$ cat config.mk
export PLATFORM = asap7
export DESIGN_NAME = nco_sweep_ctrl
export DESIGN_NICKNAME = d
export VERILOG_FILES = /design/src/rtl/nco_sweep_ctrl.sv
export SDC_FILE = /design/constraint.sdc
export NUM_CORES = 1
export LEC_CHECK = 0
export ABC_AREA = 1
export BUFFER_PORTS_ARGS = -buffer_cell BUFx4_ASAP7_75t_R
export CORE_MARGIN = 1.5
export CORE_UTILIZATION = 60
export CORNER = BC
export CTS_CLUSTER_SIZE = 10
export DETAILED_ROUTE_END_ITERATION = 7
export MAX_ROUTING_LAYER = M5
export PLACE_DENSITY = 0.79
export SETUP_SLACK_MARGIN = 2.0
export SLEW_MARGIN = 20
export SYNTH_ARGS = -nofsm -noshare
export SYNTH_HDL_FRONTEND = slang
export SYNTH_SLANG_ARGS = --single-unit
$ cat constraint.sdc
# times in ps, capacitances in fF
create_clock -name aclk -period 810 [get_ports aclk]
set_clock_uncertainty 5 [all_clocks]
set_input_delay 121.5 -clock aclk [delete_from_list [all_inputs] [get_ports aclk]]
set_output_delay 121.5 -clock aclk [all_outputs]
set_load 1 [all_outputs]
$ cat src/rtl/nco_sweep_ctrl.sv
// nco_sweep_ctrl: steps the NCO phase increment from START to STOP by DELTA, holding each point for DWELL+2 cycles.
// Optional NCO_SWEEP_PINGPONG_EN: bounce between START and STOP until aborted, pulsing done at each endpoint.
module nco_sweep_ctrl #(
    parameter int ACC_WIDTH   = 32,
    parameter int DWELL_WIDTH = 16
) (
    input  logic                 aclk,
    input  logic                 arst_n,
    input  logic                 cfg_wr_en,
    input  logic [1:0]           cfg_addr,
    input  logic [ACC_WIDTH-1:0] cfg_data,
    input  logic                 sweep_start,
    input  logic                 sweep_abort,
    output logic [ACC_WIDTH-1:0] nco_step,
    output logic                 nco_step_valid,
    output logic                 busy,
    output logic                 done,
    output logic [15:0]          point_count
);
`ifdef NCO_SWEEP_PINGPONG_EN
    localparam bit PINGPONG = 1'b1;
`else
    localparam bit PINGPONG = 1'b0;
`endif

    typedef enum logic [1:0] {IDLE, LOAD, DWELL, STEP} state_t;

    state_t                 state_q, state_d;
    logic [ACC_WIDTH-1:0]   start_q, stop_q, delta_q;
    logic [DWELL_WIDTH-1:0] dwell_q;
    logic [ACC_WIDTH-1:0]   tgt_q, tgt_d, oth_q, oth_d, sh_delta_q, sh_delta_d;
    logic [DWELL_WIDTH-1:0] sh_dwell_q, sh_dwell_d, cnt_q, cnt_d;
    logic [ACC_WIDTH-1:0]   step_q, step_d;
    logic [15:0]            pcnt_q, pcnt_d;
    logic                   valid_q, valid_d, busy_q, busy_d, done_q, done_d;
    logic [ACC_WIDTH:0]     sum, diff;
    logic [ACC_WIDTH-1:0]   dst, nxt;
    logic                   at_tgt, up, clamp, moved;

    always_ff @(posedge aclk or negedge arst_n) begin
        if (!arst_n) begin
            start_q <= '0;
            stop_q  <= '0;
            delta_q <= '0;
            dwell_q <= '0;
        end else if (cfg_wr_en) begin
            if (cfg_addr == 2'd0) start_q <= cfg_data;
            if (cfg_addr == 2'd1) stop_q  <= cfg_data;
            if (cfg_addr == 2'd2) delta_q <= cfg_data;
            if (cfg_addr == 2'd3) dwell_q <= cfg_data[DWELL_WIDTH-1:0];
        end
    end

    always_ff @(posedge aclk or negedge arst_n) begin
        if (!arst_n) state_q <= IDLE;
        else         state_q <= state_d;
    end

    always_comb begin
        state_d = state_q;
        unique case (state_q)
            IDLE:    state_d = sweep_start ? LOAD : IDLE;
            LOAD:    state_d = DWELL;
            DWELL:   state_d = (cnt_q == '0) ? STEP : DWELL;
            default: state_d = (at_tgt && !PINGPONG) ? IDLE : DWELL;
        endcase
        if (sweep_abort) state_d = IDLE;
    end

    // At an endpoint in ping-pong mode the next point heads for the opposite endpoint.
    assign at_tgt = step_q == tgt_q;
    assign dst    = at_tgt ? oth_q : tgt_q;
    assign up     = dst >= step_q;
    assign sum    = {1'b0, step_q} + {1'b0, sh_delta_q};
    assign diff   = {1'b0, step_q} - {1'b0, sh_delta_q};
    assign clamp  = (sh_delta_q == '0) || (up ? (sum >= {1'b0, dst}) : (diff[ACC_WIDTH] || diff <= {1'b0, dst}));
    assign nxt    = clamp ? dst : (up ? sum[ACC_WIDTH-1:0] : diff[ACC_WIDTH-1:0]);
    assign moved  = nxt != step_q;

    always_comb begin
        tgt_d      = tgt_q;
        oth_d      = oth_q;
        sh_delta_d = sh_delta_q;
        sh_dwell_d = sh_dwell_q;
        cnt_d      = cnt_q;
        step_d     = step_q;
        pcnt_d     = pcnt_q;
        valid_d    = 1'b0;
        done_d     = 1'b0;
        if (!sweep_abort) begin
            unique case (state_q)
                LOAD: begin
                    tgt_d      = stop_q;
                    oth_d      = start_q;
                    sh_delta_d = delta_q;
                    sh_dwell_d = dwell_q;
                    cnt_d      = dwell_q;
                    step_d     = start_q;
                    pcnt_d     = 16'd1;
                    valid_d    = 1'b1;
                end
                DWELL: begin
                    cnt_d  = cnt_q - DWELL_WIDTH'(1);
                    done_d = (cnt_q == '0) && at_tgt;
                end
                STEP: begin
                    if (!at_tgt || PINGPONG) begin
                        step_d  = nxt;
                        valid_d = moved;
                        pcnt_d  = (moved && pcnt_q != 16'hFFFF) ? pcnt_q + 16'd1 : pcnt_q;
                        cnt_d   = sh_dwell_q;
                        tgt_d   = at_tgt ? oth_q : tgt_q;
                        oth_d   = at_tgt ? tgt_q : oth_q;
                    end
                end
                default: ;
            endcase
        end
        busy_d = state_d != IDLE;
    end

    always_ff @(posedge aclk or negedge arst_n) begin
        if (!arst_n) begin
            tgt_q      <= '0;
            oth_q      <= '0;
            sh_delta_q <= '0;
            sh_dwell_q <= '0;
            cnt_q      <= '0;
            step_q     <= '0;
            pcnt_q     <= '0;
            valid_q    <= 1'b0;
            busy_q     <= 1'b0;
            done_q     <= 1'b0;
        end else begin
            tgt_q      <= tgt_d;
            oth_q      <= oth_d;
            sh_delta_q <= sh_delta_d;
            sh_dwell_q <= sh_dwell_d;
            cnt_q      <= cnt_d;
            step_q     <= step_d;
            pcnt_q     <= pcnt_d;
            valid_q    <= valid_d;
            busy_q     <= busy_d;
            done_q     <= done_d;
        end
    end

    assign nco_step       = step_q;
    assign nco_step_valid = valid_q;
    assign busy           = busy_q;
    assign done           = done_q;
    assign point_count    = pcnt_q;
endmodule

==> metrics, run 1 <==
status completed; Worst path most repeated cell NAND2x1; Max-slew headroom 12.4%; crit path launch nco_step[29]$_DFFE_PN0P_; CTS Buffer Depth 3; die area roughly 920 um2; Die Wd 30.3 um; critical path type register to register; flops & latches, synth 293; gr usage total between 10% and 20%; Post-Place Cells 4386; Post-Syn Area between 400 and 500 um2; # port buffers 89; setup TNS 0 ps; Root Driver BUFx8; Setup Fix Bufs, Post-CTS 0; ys flop type DFFASRHQNx1; Area after DPL about 470 um2; ys async rst share 100%; synth-to-layout area growth 7.65%; Nets 4214; Initial Utilization 60.8%; PwrDens ~13000 mW/mm2; CTS tree done; DRT antenna net count 0; Top delay family on crit path simple AND/OR/NAND/NOR gates; Seq/Total Area, Yosys 24.8%; Initial DRT Pass Iterations 5; final non-filler cell total between 4000 and 5000; Worst Setup End Kind register; last element of the critical path point_count[0]$_DFFE_PN0P_; WL final 11.6 mm; f_max 1.32 GHz; flop-to-flop setup slack around 52 ps; die span in y 30.3 um; endpoints failing hold 0; Worst-path clk slew 10 ps; RSZ-0062 raised after global routing false; detailed-route vias per instance 7.75; area leader, netlist DFFASRHQNx1; vias in the first global route 29400; final instance area 483 um2; slowest CP cell NOR2x2; total CTS buffers 35; max capacitance violation total 0; Pins Over Slew Limit 0; H-tree levels 2; top cells by area, synth DFFASRHQNx1 25%, NAND2x1 13%, NOR2x1 11%, OAI21x1 9.3%, AOI21x1 8.3%; DR WL/cell 2.62 um; delay of the slowest critical-path stage around 51 ps; first-pass GRT wire length 17.1 mm; crit path max fanout 28; most used routing layer M2; clk sink count 293; share of post-route cells with drive strength above 1 16.1%; Cell Rows 100; Global Route M3 Usage 28.7%; DRC violations left 0; R2R Path End point_count[0]$_DFFE_PN0P_; cts hold-fix bufs 0; Worst Path Arrival 805 ps; routability cong. 0.731; M2 Track Usage GR a little under two fifths; syn_area_per_cell 0.117 um2; ant diodes 0; type of the most critical hold path register to register; M4 Use GR 4.43%; cell count along the critical path 35; Synth warnings 1; P_leak 263 nW; peak supply drop 6.27 mV; R2R cell count 35; Starting DRT DRC Count 637; vias post-DR 34300; Clk Latency, worst-skew pair 71 ps; Overall Power between 6 and 7 mW; r2r startpoint nco_step[29]$_DFFE_PN0P_; I/O Pins 90; Data required, critical path 857 ps; fraction of synthesized cell area taken by the top area cell type 24.8%; post-synth cell types 38; worst path buffer plus inverter count 7; Slew @ Worst Pin around 280 ps; HPWL after detailed placement 9.53 mm; final setup vio count 0; fin crit share 93.6%; core box area 738 um2; minimum clock period 758 ps; # resized after CTS 0; largest net degree at the start of global routing 122; Post-Syn Instances 3850; grt total ovfl 0; CP startpoint kind register
## placed cells by master, fill, tap and decap left out, types with 5 or more instances in the layout
master and count:
XOR2x2 139, INVx2 12, MAJx2 14, OA21x2 173, AOI21x1 320, NAND2x1 667, NAND2x2 27, OAI22x1 23
BUFx3 50, AND4x1 12, TIEHIx1 293, NAND3x1 61, XNOR2x1 17, AND2x2 55, NOR2x1 588, XNOR2x2 50
NOR3x1 31, BUFx8 5, AO22x1 23, INVx1 513, BUFx6f 9, AO21x1 217, AOI22x1 5, DFFASRHQNx1 293
BUFx16f 31, OR2x2 9, AND3x1 70, BUFx4 88, OAI21x1 359
## worst min path at each step
stage	from	depth (start not counted)	endpoint	slack [ps]
final	stop_q[9]$_DFFE_PN0P_	1	tgt_q[9]$_DFFE_PN0P_	32
after global routing	stop_q[9]$_DFFE_PN0P_	1	tgt_q[9]$_DFFE_PN0P_	33
after CTS	stop_q[10]$_DFFE_PN0P_	1	tgt_q[10]$_DFFE_PN0P_	31
after detailed placement	stop_q[0]$_DFFE_PN0P_	1	tgt_q[0]$_DFFE_PN0P_	34
after global placement	stop_q[0]$_DFFE_PN0P_	1	tgt_q[0]$_DFFE_PN0P_	34
after floorplan	stop_q[14]$_DFFE_PN0P_	1	tgt_q[14]$_DFFE_PN0P_	33
## stage by stage
step           util [%]  hold WS, ps  setup WS [ps]
6_report           65.5         32.0           52.1
5_1_grt            65.5         32.8           42.1
4_1_cts            65.4         31.3           75.7
3_5_place_dp       63.8         34.5           86.7
3_3_place_gp       63.8         34.0           92.7
2_1_floorplan         -         33.2            204
## area by class of cell
cell class	instances	area [um2]
fillers	4164	255
tie cells	293	12.8
multi-input cells	2875	302
clock buffers	35	10.5
inverters	527	23.3
repair buffers	148	15.0
clock inverters	3	1.21
well taps	251	7.32
flip-flops and latches	293	111
## flip-flops by register name, summed over array words and instances (netlist names)
name / count
busy: 1
cnt_q: 16
delta_q: 32
done: 1
dwell_q: 16
nco_step: 32
nco_step_valid: 1
oth_q: 32
point_count: 16
sh_delta_q: 32
sh_dwell_q: 16
start_q: 32
state_q: 2
stop_q: 32
tgt_q: 32
## power by group
group	switching (mW)	leakage (nW)	internal, mW	total, mW
combinational	3.13	217	1.76	4.89
clock	0.240	11.3	0.375	0.614
sequential	0.155	34.4	0.656	0.810
## cells by family after synthesis
| logic type | Yosys count | synth area share (%) |
|---|---|---|
| AND/OR/NAND/NOR | 1527 | 31.7 |
| AO/OA/AOI/OAI | 1125 | 27.6 |
| buffers and inverters | 681 | 8.00 |
| flip-flops | 293 | 24.8 |
| XOR/XNOR | 207 | 7.46 |
| adder cells (fa/ha/maj) | 16 | 0.501 |
| other | 1 | 0.00975 |
## per-layer routing
layer  wire length, um  vias to the layer above
M5                 258                        0
M7                   0                        -
M3                5460                     2649
M6                   0                        0
M2                4130                    18900
M1                   -                    12600
M4                1760                      179
## synth_stat cells (4+ instances only)
cell,number
OAI21x1,359
AOI21x1,320
OA21x2,173
NOR3x1,31
NOR2x1,588
AOI22x1,5
XNOR2x2,50
AND2x2,55
BUFx4f,7
INVx1,514
AO21x1,217
AO221x1,4
AND4x1,12
DFFASRHQNx1,293
AND3x1,70
OR2x2,9
OAI22x1,23
MAJx2,14
BUFx3,32
NOR2x2,4
INVx2,12
NAND2x1,669
NAND3x1,61
BUFx2,106
AO22x1,23
NAND2x2,25
XOR2x2,139
XNOR2x1,17
BUFx6f,8
No activity file was read; power rests on OpenSTA's default activity.
==> run 2, diff against run 1 <==
==> constraint.sdc (replaced) <==
# times in ps, capacitances in fF
create_clock -name aclk -period 810 [get_ports aclk]
set_clock_uncertainty 5 [all_clocks]
set_input_delay 162 -clock aclk [delete_from_list [all_inputs] [get_ports aclk]]
set_output_delay 162 -clock aclk [all_outputs]
set_load 1 [all_outputs]
==> run 2 against run 1 <==
Die area is the same. Global-route usage grew 0.069 points. Register-to-register slack lost 11 ps. Maximum frequency shrank 1.5%. Clock power is essentially flat. Total power is essentially flat. Via count grew 0.80%. First-iteration DRC count grew 26%. Worst setup slack lost 11 ps. Combinational power is essentially flat. Sequential power grew 3.0%. Highest routed layer unchanged.
==> metrics, run 2 (synthesized netlist as in run 1, its figures left out) <==
first-pass GRT wire length 17.2 mm (+0.27%); vias in the first global route 29500 (+0.20%); DR WL/cell 2.65 um (+1.2%); ant diodes 0 (unchanged); CP startpoint kind register; storage element area 111 um2 (unchanged); largest net degree at the start of global routing 149 (+22%); clk sink count 293 (unchanged); DRC violations left 0 (unchanged); multi-input logic area 302 um2 (unchanged); Starting DRT DRC Count 803 (+26%); final setup vio count 0 (unchanged); WL final 11.7 mm (+1.1%); fin crit share 95.0% (+1.4 points); gr usage total 19.3% (+0.069 points); CTS Buffer Depth 3 (unchanged); minimum clock period 769 ps (+11.2 ps); Clk Latency, worst-skew pair 70 ps (about the same); worst path buffer plus inverter count 4 (-3); vias post-DR 34600 (+0.80%); Initial Utilization 60.8% (unchanged); Root Driver BUFx8; synth-to-layout area growth 7.54% (about the same); commonest non-fill, non-tap cell in the layout NAND2x1; Top delay family on crit path simple AND/OR/NAND/NOR gates; type of the most critical hold path register to register; flop-to-flop setup slack 41 ps (-11 ps); Worst Path Arrival 815 ps (+10 ps); most frequent cells in the layout 667 x NAND2x1, 588 x NOR2x1, 513 x INVx1, 359 x OAI21x1, 320 x AOI21x1; Slew @ Worst Pin 191 ps (-89.4 ps); Cell Rows 100 (unchanged); total CTS buffers 35 (unchanged); Nets 4210 (-0.095%); critical path type register to register; CTS tree done; delay of the slowest critical-path stage 75 ps (+23 ps); status completed; # resized after CTS 0 (unchanged); RSZ-0062 raised after global routing false; endpoints failing hold 0 (unchanged); f_max 1.30 GHz (-1.5%); HPWL after detailed placement 9.61 mm (+0.83%); DRT antenna net count 0 (unchanged); PwrDens 13100 mW/mm2 (+0.15%); Worst Setup End Kind register; routability cong. 0.781 (+6.8%); # port buffers 89 (unchanged); max capacitance violation total 0 (unchanged); setup TNS 0 ps (unchanged); die span in y 30.3 um (unchanged); crit path max fanout 30 (+7.1%); P_leak 263 nW (about the same); share of post-route cells with drive strength above 1 16.0% (-0.040 points); I/O Pins 90 (unchanged); Worst path most repeated cell NAND2x1; grt total ovfl 0 (unchanged); H-tree levels 2 (unchanged); Max-slew headroom 40.3% (+28 points); Die Wd 30.3 um (unchanged); Data required, critical path 856 ps (about the same); Initial DRT Pass Iterations 4 (-1); Hold Worst Slack 32.4 ps (+0.412 ps); core box area 738 um2 (unchanged); Fill cells 4187 (+0.55%); detailed-route vias per instance 7.82 (+0.85%); cts hold-fix bufs 0 (unchanged); die area 921 um2 (unchanged); slowest CP cell DFFASRHQNx1; Pins Over Slew Limit 0 (unchanged); Worst-path clk slew 9 ps (-2 ps); peak supply drop 4.86 mV (-22%); Setup Fix Bufs, Post-CTS 0 (unchanged)
run 2: changes by cell type in the layout (fill, tap and decap cells not counted):
cell        delta
BUFx16f        +2
INVx8          +1
CKINVDCx20     -2
BUFx3          -2
BUFx6f         -3
BUFx2          +1
CKINVDCx12     +1
run 2: worst paths after layout:
path                                     startpoint                         end  depth (start not counted)
max                        nco_step[25]$_DFFE_PN0P_  point_count[5]$_DFFE_PN0P_                         32
min                          stop_q[29]$_DFFE_PN0P_       tgt_q[29]$_DFFE_PN0P_                          1
max reg2reg                nco_step[25]$_DFFE_PN0P_  point_count[5]$_DFFE_PN0P_                         32
min reg2reg                  stop_q[29]$_DFFE_PN0P_       tgt_q[29]$_DFFE_PN0P_                          1
max in group asynchronous                    arst_n   sh_delta_q[6]$_DFFE_PN0P_                          4
min in group asynchronous                    arst_n     start_q[29]$_DFFE_PN0P_                          1
run 2: area by class of cell:
cell class	count	area share, %
clock buffer	37	2.26
multi-input combinational	2875	62.5
inverter	527	4.83
clock inverter	3	0.130
timing repair buffer	144	3.05
tap	251	1.52
tie	293	2.66
sequential	293	23.0
run 2: metal layers:
metal  wire, um  global-route usage [%]
M2         4050                    36.9
M3         5470                    28.6
M4         1890                    4.30
M5          323                    2.79
M6            0                       -
M7            0                       -
run 2: report_power, final:
| group | total, mW | switching [mW] | internal, mW |
|---|---|---|---|
| Clock | 0.613 | 0.232 | 0.381 |
| Sequential | 0.834 | 0.179 | 0.655 |
| Combinational | 4.87 | 3.11 | 1.76 |
run 2: metrics by stage:
step	worst slack [ps]	cells	power, mW	area (um2)	util, %
2_1_floorplan	204	4142	5.06	461	-
3_3_place_gp	87.6	4381	5.59	470	63.7
4_1_cts	74.1	4421	6.24	482	65.3
5_1_grt	31.0	4423	6.49	482	65.4
3_5_place_dp	80.1	4381	5.62	470	63.7
6_report	40.9	4423	6.32	482	65.4
==> run 3, diff against run 2 <==
Settings changed: CORE_UTILIZATION 60 to 40, PLACE_DENSITY 0.79 to 0.59.
==> run 3 against run 2 <==
Wire length rose by 12%. Total power rose by 0.66%. Maximum frequency rose by 0.61%. Global-route usage fell by 4.4 points. Critical path type unchanged. Flip-flop and latch count did not move. Largest power group unchanged. Largest cell class unchanged. Via count fell by 0.34%. Combinational power rose by 0.8%. Utilization fell by 22 points. Sequential share of layout area fell by 0.068 points. Highest routed layer unchanged. Clock-buffer cell count did not move. Final cell count rose by 1.2%.
==> metrics, run 3 (synthesized netlist as in run 1, its figures left out) <==
DRT antenna net count 0 (unchanged); peak supply drop 4.17 mV (-14%); endpoints failing hold 0 (unchanged); synth-to-layout area growth 7.86%; Setup WS post-layout 45.6 ps (+4.67 ps); Slew @ Worst Pin 207 ps (+15.6 ps); I/O Pins 90 (unchanged); Starting DRT DRC Count 527 (-34%); total CTS buffers 35 (unchanged); die span in y 36.5 um (+20%); Clk Latency, worst-skew pair 73 ps (+3 ps); slowest CP cell DFFASRHQNx1; Initial DRT Pass Iterations 6 (+2); crit path max fanout 42 (+40%); gr usage total 14.9% (-4.4 points); largest net degree at the start of global routing 109 (-27%); Max-slew headroom 35.5% (-4.9 points); WL M3 6.28 mm (+15%); clk sink count 293 (unchanged); Worst path most repeated cell NAND2x1; PwrDens 13100 mW/mm2 (+0.36%); Internal Pwr Total 2.80 mW (+0.11%); CTS Buffer Depth 3 (unchanged); final non-filler cell total 4478 (+1.2%); # port buffers 89 (unchanged); # resized after CTS 0 (unchanged); type of the most critical hold path register to register; share of post-route cells with drive strength above 1 16.0% (-0.016 points); DR WL/cell 2.92 um (+10%); WL final 13.1 mm (+12%); sequential share of power 13.1% (about the same); commonest non-fill, non-tap cell in the layout NAND2x1; Net Sw Power 3.56 mW (+1.1%); H-tree levels 2 (unchanged); Die Wd 36.5 um (+20%); HPWL after detailed placement 10.7 mm (+11%); first-pass GRT wire length 18.7 mm (+8.9%); vias in the first global route 29300 (-0.69%); Cell Rows 123 (+23%); fin crit share 94.4% (-0.58 points); Setup WS pre-CTS 70.9 ps (-9.21 ps); Clock power frac 9.8% (about the same); delay of the slowest critical-path stage 70 ps (-5 ps); Worst Path Arrival 811 ps (-4 ps); worst path buffer plus inverter count 5 (+1); Pins Over Slew Limit 0 (unchanged); Worst-path clk slew 9 ps (about the same); f_max 1.31 GHz (+0.61%); P_leak 263 nW (about the same); max capacitance violation total 0 (unchanged); CTS tree done; Setup Fix Bufs, Post-CTS 0 (unchanged); critical path type register to register; M4 WL 1.32 mm (-30%); Gate power share 77.1% (about the same); M2 WL 5.27 mm (+30%); CP startpoint kind register; Nets 4208 (-0.048%); Overall Power 6.36 mW (+0.66%); DRC violations left 0 (unchanged); Data required, critical path 857 ps (about the same); routability cong. 0.710 (-9.1%); status completed; setup TNS 0 ps (unchanged); ant diodes 0 (unchanged); Net Sw Frac 56.0% (+0.24 points); Hold Worst Slack 29.4 ps (-3.06 ps); cts hold-fix bufs 0 (unchanged); detailed-route vias per instance 7.69 (-1.6%); Worst Setup End Kind register; core box area 0.00111 mm2 (+50%); final setup vio count 0 (unchanged); minimum clock period 764 ps (-4.67 ps); vias post-DR 34500 (-0.34%); grt total ovfl 0 (unchanged); Top delay family on crit path simple AND/OR/NAND/NOR gates; Initial Utilization 40.4% (-20 points); RSZ-0062 raised after global routing false; Post-Place Cells 4437 (+1.3%); Root Driver BUFx8; most frequent cells in the layout 667 x NAND2x1, 587 x NOR2x1, 513 x INVx1, 359 x OAI21x1, 320 x AOI21x1; die area 0.00133 mm2 (+45%)
run 3: cell types whose count changed in the layout (fill, tap and decap cells not counted):
cell / before / now
BUFx16f: 33 / 32
NOR2x1: 588 / 587
BUFx6f: 6 / 8
BUFx3: 48 / 45
NOR2x2: 4 / 5
run 3: worst paths after layout:
kind | slack (ps) | endpoint | from | depth (start not counted)
hold reg to reg | 29 | tgt_q[15]$_DFFE_PN0P_ | stop_q[15]$_DFFE_PN0P_ | 1
setup reg to reg | 46 | point_count[12]$_DFFE_PN0P_ | nco_step[3]$_DFFE_PN0P_ | 32
min in group asynchronous | 88 | cnt_q[3]$_DFFE_PN0P_ | arst_n | 1
setup / recovery | 46 | point_count[12]$_DFFE_PN0P_ | nco_step[3]$_DFFE_PN0P_ | 32
max in group asynchronous | 530 | sh_delta_q[26]$_DFFE_PN0P_ | arst_n | 3
hold / removal | 29 | tgt_q[15]$_DFFE_PN0P_ | stop_q[15]$_DFFE_PN0P_ | 1
run 3: layout make-up:
| cell class | count | area (um2) |
|---|---|---|
| Inverter | 527 | 23.3 |
| Tap cell | 308 | 8.98 |
| Sequential cell | 293 | 111 |
| Fill cell | 6037 | 626 |
| Clock inverter | 3 | 0.627 |
| Clock buffer | 37 | 10.9 |
| Tie cell | 293 | 12.8 |
| Timing Repair Buffer | 142 | 14.4 |
| Multi-Input combinational cell | 2875 | 302 |
run 3: stage by stage:
| step | util [%] | area, um2 |
|---|---|---|
| 3_3_place_gp | 42.5 | 472 |
| 3_5_place_dp | 42.5 | 472 |
| 6_report | 43.6 | 484 |
| 4_1_cts | 43.6 | 484 |
| 5_1_grt | 43.6 | 484 |
| 2_1_floorplan | - | 461 |
run 3: routing by layer:
metal | global-route usage [%] | up-vias | part of all wire [%]
M7 | - | - | 0
M6 | - | 0 | 0
M5 | 1.54 | 0 | 1.8
M4 | 2.59 | 166 | 10
M3 | 22.8 | 1969 | 48
M2 | 28.7 | 19800 | 40
M1 | - | 12600 | -
run 3: power by group through the flow:
stage | clock network [mW] | logic (mW) | registers (mW)
floorplan | 0 | 4.29 | 0.771
global placement | 0 | 4.83 | 0.838
detailed placement | 0 | 4.83 | 0.839
CTS | 0.628 | 4.85 | 0.832
global route | 0.649 | 5.06 | 0.842
finish | 0.622 | 4.91 | 0.833
